$ cat config.mk
export PLATFORM = asap7
export DESIGN_NAME = ghostbus_arb
export DESIGN_NICKNAME = d
export VERILOG_FILES = /design/src/rtl/ghostbus_arb_pkg.sv /design/src/rtl/ghostbus_rr_pick.sv /design/src/rtl/ghostbus_arb.sv
export SDC_FILE = /design/constraint.sdc
export NUM_CORES = 1
export LEC_CHECK = 0
export ABC_AREA = 1
export ABC_CLOCK_PERIOD_IN_PS = 270
export BUFFER_PORTS_ARGS = -buffer_cell BUFx4_ASAP7_75t_R
export CORE_UTILIZATION = 25
export CORNER = TC
export CTS_BUF_LIST = BUFx8_ASAP7_75t_R BUFx16f_ASAP7_75t_R
export DETAILED_ROUTE_END_ITERATION = 8
export GPL_TIMING_DRIVEN = 0
export PLACE_DENSITY_LB_ADDON = 0.1
export SYNTH_ARGS = -nofsm -noshare
export SYNTH_HDL_FRONTEND = slang
export SYNTH_SLANG_ARGS = --single-unit
$ cat constraint.sdc
# times in ps, capacitances in fF
create_clock -name gb_clk -period 270 [get_ports gb_clk]
set_clock_uncertainty 10 [all_clocks]
set_input_delay 81 -clock gb_clk [delete_from_list [all_inputs] [get_ports gb_clk]]
set_output_delay 81 -clock gb_clk [all_outputs]
set_load 10 [all_outputs]
$ cat src/rtl/ghostbus_arb_pkg.sv
// ghostbus_arb_pkg: FSM state encoding and master-index type shared by the
// ghostbus two-master arbiter and its round-robin picker.
package ghostbus_arb_pkg;

    localparam int IDX_W = 1;
    typedef logic [IDX_W-1:0] idx_t;

    typedef enum logic [1:0] {
        ST_IDLE  = 2'd0,
        ST_ISSUE = 2'd1,
        ST_WAIT  = 2'd2,
        ST_DONE  = 2'd3
    } gb_state_e;

endpackage

$ cat src/rtl/ghostbus_rr_pick.sv
// ghostbus_rr_pick: combinational 2-way round-robin choice; a held lock lets
// the last-granted master win again whenever it is requesting.
module ghostbus_rr_pick
    import ghostbus_arb_pkg::*;
(
    input  logic [1:0] req,
    input  idx_t       last,
    input  logic       lock_hold,
    output logic       gnt_valid,
    output idx_t       gnt_idx
);

    always_comb begin
        // NOTE: every output gets a default first so no path can infer a latch.
        gnt_valid = |req;
        gnt_idx   = '0;
        if (lock_hold && req[last]) begin
            gnt_idx = last;
        end else if (&req) begin
            gnt_idx = ~last;
        end else begin
            gnt_idx = req[1];
        end
    end

endmodule

$ cat src/rtl/ghostbus_arb.sv
// ghostbus_arb: serialises single-word transactions from two masters onto one
// ghostbus host port. Define GHOSTBUS_ARB_LOCK_EN to add the mX_lock grant hold.
module ghostbus_arb
    import ghostbus_arb_pkg::*;
#(
    parameter int AW       = 24,
    parameter int DW       = 32,
    parameter int READ_LAT = 1
) (
    input  logic          gb_clk,
    input  logic          gb_rstn,

    input  logic          m0_req,
    input  logic          m0_we,
    input  logic [AW-1:0] m0_addr,
    input  logic [DW-1:0] m0_wdata,
    output logic          m0_ack,
    output logic [DW-1:0] m0_rdata,
`ifdef GHOSTBUS_ARB_LOCK_EN
    input  logic          m0_lock,
`endif

    input  logic          m1_req,
    input  logic          m1_we,
    input  logic [AW-1:0] m1_addr,
    input  logic [DW-1:0] m1_wdata,
    output logic          m1_ack,
    output logic [DW-1:0] m1_rdata,
`ifdef GHOSTBUS_ARB_LOCK_EN
    input  logic          m1_lock,
`endif

    output logic [AW-1:0] gb_addr,
    output logic [DW-1:0] gb_dout,
    output logic          gb_we,
    input  logic [DW-1:0] gb_din,
    output logic          busy,
    output logic          grant
);

    localparam int CNT_W = (READ_LAT > 1) ? $clog2(READ_LAT) : 1;
    localparam logic [CNT_W-1:0] CNT_INIT = CNT_W'(READ_LAT - 1);

    gb_state_e      state_q;
    idx_t           ptr_q;
    idx_t           grant_q;
    logic           lock_hold_q;
    logic           we_q;
    logic [CNT_W-1:0] cnt_q;
    logic [AW-1:0]  gb_addr_q;
    logic [DW-1:0]  gb_dout_q;
    logic           gb_we_q;
    logic [1:0]     ack_q;
    logic [DW-1:0]  rdata0_q;
    logic [DW-1:0]  rdata1_q;
    logic           busy_q;

    logic           gnt_valid;
    idx_t           gnt_idx;
    logic           lock_sel;
    logic           sel_we;
    logic [AW-1:0]  sel_addr;
    logic [DW-1:0]  sel_wdata;

`ifdef GHOSTBUS_ARB_LOCK_EN
    assign lock_sel = grant_q[0] ? m1_lock : m0_lock;
`else
    assign lock_sel = 1'b0;
`endif

    ghostbus_rr_pick u_pick (
        .req       ({m1_req, m0_req}),
        .last      (ptr_q),
        .lock_hold (lock_hold_q),
        .gnt_valid (gnt_valid),
        .gnt_idx   (gnt_idx)
    );

    always_comb begin
        sel_we    = m0_we;
        sel_addr  = m0_addr;
        sel_wdata = m0_wdata;
        if (gnt_idx[0]) begin
            sel_we    = m1_we;
            sel_addr  = m1_addr;
            sel_wdata = m1_wdata;
        end
    end

    always_ff @(posedge gb_clk) begin
        if (!gb_rstn) begin
            state_q     <= ST_IDLE;
            ptr_q       <= idx_t'(1);
            grant_q     <= '0;
            lock_hold_q <= 1'b0;
            we_q        <= 1'b0;
            cnt_q       <= '0;
            gb_addr_q   <= '0;
            gb_dout_q   <= '0;
            gb_we_q     <= 1'b0;
            ack_q       <= '0;
            rdata0_q    <= '0;
            rdata1_q    <= '0;
            busy_q      <= 1'b0;
        end else begin
            // NOTE: ack defaults low every cycle, so it can only be a one-cycle pulse.
            ack_q <= '0;
            case (state_q)
                ST_IDLE: begin
                    if (gnt_valid) begin
                        grant_q   <= gnt_idx;
                        ptr_q     <= gnt_idx;
                        we_q      <= sel_we;
                        gb_we_q   <= sel_we;
                        gb_addr_q <= sel_addr;
                        gb_dout_q <= sel_wdata;
                        busy_q    <= 1'b1;
                        state_q   <= ST_ISSUE;
                    end
                end
                ST_ISSUE: begin
                    gb_we_q <= 1'b0;
                    cnt_q   <= CNT_INIT;
                    if (we_q) begin
                        ack_q[grant_q] <= 1'b1;
                        state_q        <= ST_DONE;
                    end else begin
                        state_q <= ST_WAIT;
                    end
                end
                ST_WAIT: begin
                    // gb_din is valid at the edge that ends the last WAIT cycle.
                    if (cnt_q == '0) begin
                        if (grant_q[0]) rdata1_q <= gb_din;
                        else            rdata0_q <= gb_din;
                        ack_q[grant_q] <= 1'b1;
                        state_q        <= ST_DONE;
                    end else begin
                        cnt_q <= cnt_q - 1'b1;
                    end
                end
                ST_DONE: begin
                    lock_hold_q <= lock_sel;
                    busy_q      <= 1'b0;
                    state_q     <= ST_IDLE;
                end
                default: state_q <= ST_IDLE;
            endcase
        end
    end

    assign gb_addr  = gb_addr_q;
    assign gb_dout  = gb_dout_q;
    assign gb_we    = gb_we_q;
    assign m0_ack   = ack_q[0];
    assign m1_ack   = ack_q[1];
    assign m0_rdata = rdata0_q;
    assign m1_rdata = rdata1_q;
    assign busy     = busy_q;
    assign grant    = grant_q[0];

endmodule

Word-level counts from Yosys, hierarchy flattened --
Cells that the tools add are included.
Cells by class: multiplexer cells 19, magnitude comparators 2, bitwise logic cells 3, reduce and logical (&&, ||, !) cells 13, add/subtract/negate cells 1, eq/ne operators 5
Operators by type and width (count):
- $mux 32 | 1
- $mux 24 | 1
- $reduce_and 2->1 | 5
- $mux 2 | 4
- $pmux 2 s4 | 1
- $mux 1 | 7
- $pmux 1 s2 | 3
- $reduce_and 3->1 | 2
- $reduce_bool 2->1 | 3
- $eq 2x2->1 const B | 2
- $ne 2x2->1 const B | 2
- $pmux 2 s2 | 1
- $not 1->1 | 3
- $eq 2x1->1 const B | 1
- $logic_not 2->1 | 1
- $lt 1x2->1 const B | 1
- $reduce_or 2->1 | 1
- $demux 1 s1 | 1
- $ge 1x1->1 const B | 1
- $logic_and 1x1->1 | 1
- $sub 1x1->1 const B | 1
Storage, ports and cells: output and inout port bits 125, bits in registers 130, input port bits 150

Depth between registers and ports, before layout --
depth in word-level cells 6, depth in mapped cells 7

Modules after synthesis --
From an unflattened synthesis, not the netlist that was laid out.
Second synthesis, totals: cell total of the unflattened synthesis 880, area total of the unflattened synthesis 104.976 µm²
Modules (own cells, without submodules):
- ghostbus_arb | cells an instance 874, area an instance 104.466 µm², sequential area each 37.616 µm², instances 1
- ghostbus_rr_pick | cells an instance 6, area an instance 0.510 µm², sequential area each 0.000 µm², instances 1

Least setup slack after synthesis --
OpenSTA, ideal clock, no wires.
path kind input -> register, start point input m0_req, end point register gb_addr_q[0], in the netlist gb_addr[0], stages 7, slack 25.5 ps, data arrival time 213.5 ps, required time 239.0 ps, library setup time 21.0 ps, cells stage by stage INVx1 > OAI21x1 > INVx2 > BUFx3 > BUFx4f > NAND2x1 > AOI21x1
Between the ends: word-level cells in the longest chain between the ends 3, elaborated cells on any way between the ends 5, classes of those cells mux (2); reduce/logical (3)
RTL lines:
- start, declared | RTL line ghostbus_arb.sv:13 | input logic m0_req,
- $reduce_and 2->1 | RTL line ghostbus_rr_pick.sv:19 | end else if (&req) begin
- $mux 1 | RTL line ghostbus_rr_pick.sv:19
- $mux 24 | RTL line ghostbus_arb.sv:83 | if (gnt_idx[0]) begin
- end signal, assigned | RTL line ghostbus_arb.sv:115 | gb_addr_q <= sel_addr;
- end, declared | RTL line ghostbus_arb.sv:50 | logic [AW-1:0] gb_addr_q;
Parallel ways exist; a longest one is shown, timed or not. A chain may end at the register's enable or synchronous reset.

Worst setup path in the final report --
start point register grant_q, in the netlist grant, end point output grant
RTL lines:
- start, declared | RTL line ghostbus_arb.sv:46 | idx_t grant_q;
- start signal, assigned | RTL line ghostbus_arb.sv:111 | grant_q <= gnt_idx;
- end, declared | RTL line ghostbus_arb.sv:38 | output logic grant
No word-level cell between the ends.

==> impl_metrics.tcl <==
set metrics [dict create \
    placed_cells 1203 \
    synth_fp_nets 937 \
    drtPass1Iterations 4 \
    synthArstFlopShare_pct 0 \
    end_kind "output pin" \
    grt_start_max_net_pins 17 \
    synth.avg_cell_area_um2 0.121 \
    dpl_cell_area_um2 127 \
    drc_errors 0 \
    cts_hold_buf 0 \
    status "finished clean" \
    hold_path.class "in -> reg" \
    critPathTopFamily "flip-flops" \
    fmax_mhz 3770 \
    ys.flop_type "DFFHQNx1" \
    drt_iter0_markers 83 \
    synth.top_cell.area_share_pct 39.5 \
    cp_max_fo 2 \
    synth_common_cells "INVx1 (166), DFFHQNx1 (129), AOI21x1 (127)" \
    clock-sinks 129 \
    critPathKind "reg -> out" \
    synth.most_common_cell "INVx1" \
    synth.area.top_cells "DFFHQNx1 (40%), AOI21x1 (16%), OAI21x1 (11%)" \
    dieArea_um2 463 \
    crit_path_start_kind "register" \
    ir_drop_mv 6.52 \
    crit_chain "INVx2, BUFx6f" \
    nFillCells 1923 \
    grtUsageTotal_pct 7.15 \
    fin_hold_ws_ps 23.1 \
    yosys_register_bits 129 \
    slew_violations 0 \
    row_count 71 \
    wire_per_inst_um 2.08 \
    slowest_stage "DFFHQNx1" \
    overflow 0 \
    gp_congestion 0.545 \
    clk_pin_slew_ps 13 \
    post-route-period-util_pct 98.4 \
    arrival_ps 175 \
    finalSetupTns_ps 0 \
    setup_viol 0 \
    drv_cap 0 \
    place_ws_ps -28.1 \
    grt_pass1_vias 7016 \
    grt_pass1_wl_mm 3.97 \
    n_antenna_cell 0 \
    cts_htree_levels 4 \
    totalWireLength_mm 2.67 \
    worst_pin_slew_ps 84.2 \
    vias 7199 \
    die_x_um 21.5 \
    die_h_um 21.5 \
    stdcell_count 1283 \
    clockBufferDepth 2 \
    yosysUniqueCellTypes 18 \
    maxSlewHeadroom_pct 73.7 \
    path_buf_inv 2 \
    synth_top_cell_by_area "DFFHQNx1" \
    io_buffers 274 \
    hold_viol 0 \
    vias_per_cell 5.61 \
    synth-seq-area-share_pct 39.5 \
    cts_tree "built" \
    postRouteAntennaNets 0 \
    syn-cell-area_um2 95.2 \
    ys.warnings.count 1 \
    start_util_pct 25.6 \
    cts_root_buffer "BUFx8" \
    layout.nets 1278 \
    power.total_mw 2.35 \
    place_hpwl_mm 2.13 \
    multi_input_comb_area_um2 45.5 \
    rsz0062_at_grt "true" \
    postSynthCellCount 787 \
    drive_gt1_share_pct 53.1 \
    fin_crit_ps 266 \
    slowest_delay_ps 56 \
    synthToLayoutAreaGrowth_pct 53.1 \
    cts_buffers 17 \
    num_io_pins 275 \
    fin_ws_ps 4.45 \
    final_util_pct 39.1 \
    leakage_nw 157 \
    stdcell_area_um2 146 \
    regArea_um2 37.6 \
    insertion_delay_ps 79 \
    power.density_nw_per_um2 16100 \
    core_area_um2 373 \
    required_ps 179 \
]
tightest hold or removal path, stage by stage:
cell and delay, ps:
BUFx4 22, NAND2x1 13, AOI21x1 10
placed cells by master, fill, tap and decap left out:
master / Yosys / final
AND3x1: 4 / 4
BUFx8: 0 / 2
NAND2x2: 0 / 1
OA21x2: 33 / 33
AOI21x1: 127 / 127
BUFx3: 10 / 57
NOR3x1: 2 / 2
INVx3: 0 / 3
INVx5: 0 / 3
INVx1: 166 / 61
CKINVDCx5p33: 0 / 1
AO21x1: 1 / 1
DFFHQNx2: 0 / 1
INVx2: 2 / 112
BUFx4: 2 / 151
BUFx6f: 8 / 130
BUFx16f: 0 / 18
BUFx4f: 5 / 9
DFFHQNx1: 129 / 128
AND2x2: 57 / 57
NOR2x1: 3 / 3
XOR2x2: 1 / 1
NAND2x1: 117 / 116
OAI21x1: 93 / 93
BUFx2: 27 / 27
worst paths after layout:
| check | from | endpoint | slack, ps | cells after the start |
|---|---|---|---|---|
| setup reg to reg | state_q[1]$_SDFFE_PN0P_ | m0_rdata[29]$_SDFFE_PN0P_ | 15 | 5 |
| setup / recovery | grant$_SDFFE_PN0P_ | grant | 4 | 2 |
| hold / removal | m1_addr[6] | gb_addr[6]$_SDFFE_PN0P_ | 23 | 3 |
| hold reg to reg | ptr_q$_SDFFE_PN1P_ | ptr_q$_SDFFE_PN1P_ | 50 | 1 |
timing repair:
action	in CTS	in global routing
pin swaps	0	0
gates resized for setup	236	118
setup endpoints to repair	165	170
setup buffers	4	44
cell type report:
cell class | instances | area share, %
multi-input cells | 438 | 31.2
flip-flops and latches | 129 | 25.8
repair buffers | 322 | 25.8
inverters | 168 | 6.12
clock buffers | 20 | 4.20
plain buffers | 52 | 3.29
well taps | 142 | 2.84
clock inverters | 12 | 0.770
layer usage:
metal,vias to the layer above,track usage (%),wire length [um]
M1,3094,-,-
M7,-,0,0
M5,2,3.49,195
M3,383,12.2,1100
M2,3563,14.4,1010
M6,0,0,0
M4,157,5.62,361
report_power, final:
| part | total, mW | switching (mW) | leakage [nW] | internal (mW) |
|---|---|---|---|---|
| combinational | 0.856 | 0.502 | 118 | 0.354 |
| sequential | 0.705 | 0.0307 | 28.9 | 0.674 |
| clock | 0.787 | 0.290 | 10.7 | 0.497 |
flip-flops by register name, indices dropped and copies added (netlist names):
name / flops
gb_dout: 32
busy: 1
ptr_q: 1
gb_we: 1
m0_rdata: 32
ack_q: 2
grant: 1
we_q: 1
m1_rdata: 32
state_q: 2
gb_addr: 24
kinds of logic (layout without fill, tap and decap cells):
| logic type | count (synthesis) | in the layout | share of synthesized area (%) |
|---|---|---|---|
| AOI/OAI and AO/OA | 254 | 254 | 30.6 |
| buffers and inverters | 220 | 574 | 12.8 |
| DFF | 129 | 129 | 39.5 |
| and+or+nand+nor | 183 | 183 | 17.0 |
| xor gates and xnor gates | 1 | 1 | 0.168 |
Note: power is estimated with default switching activity, not from simulation.
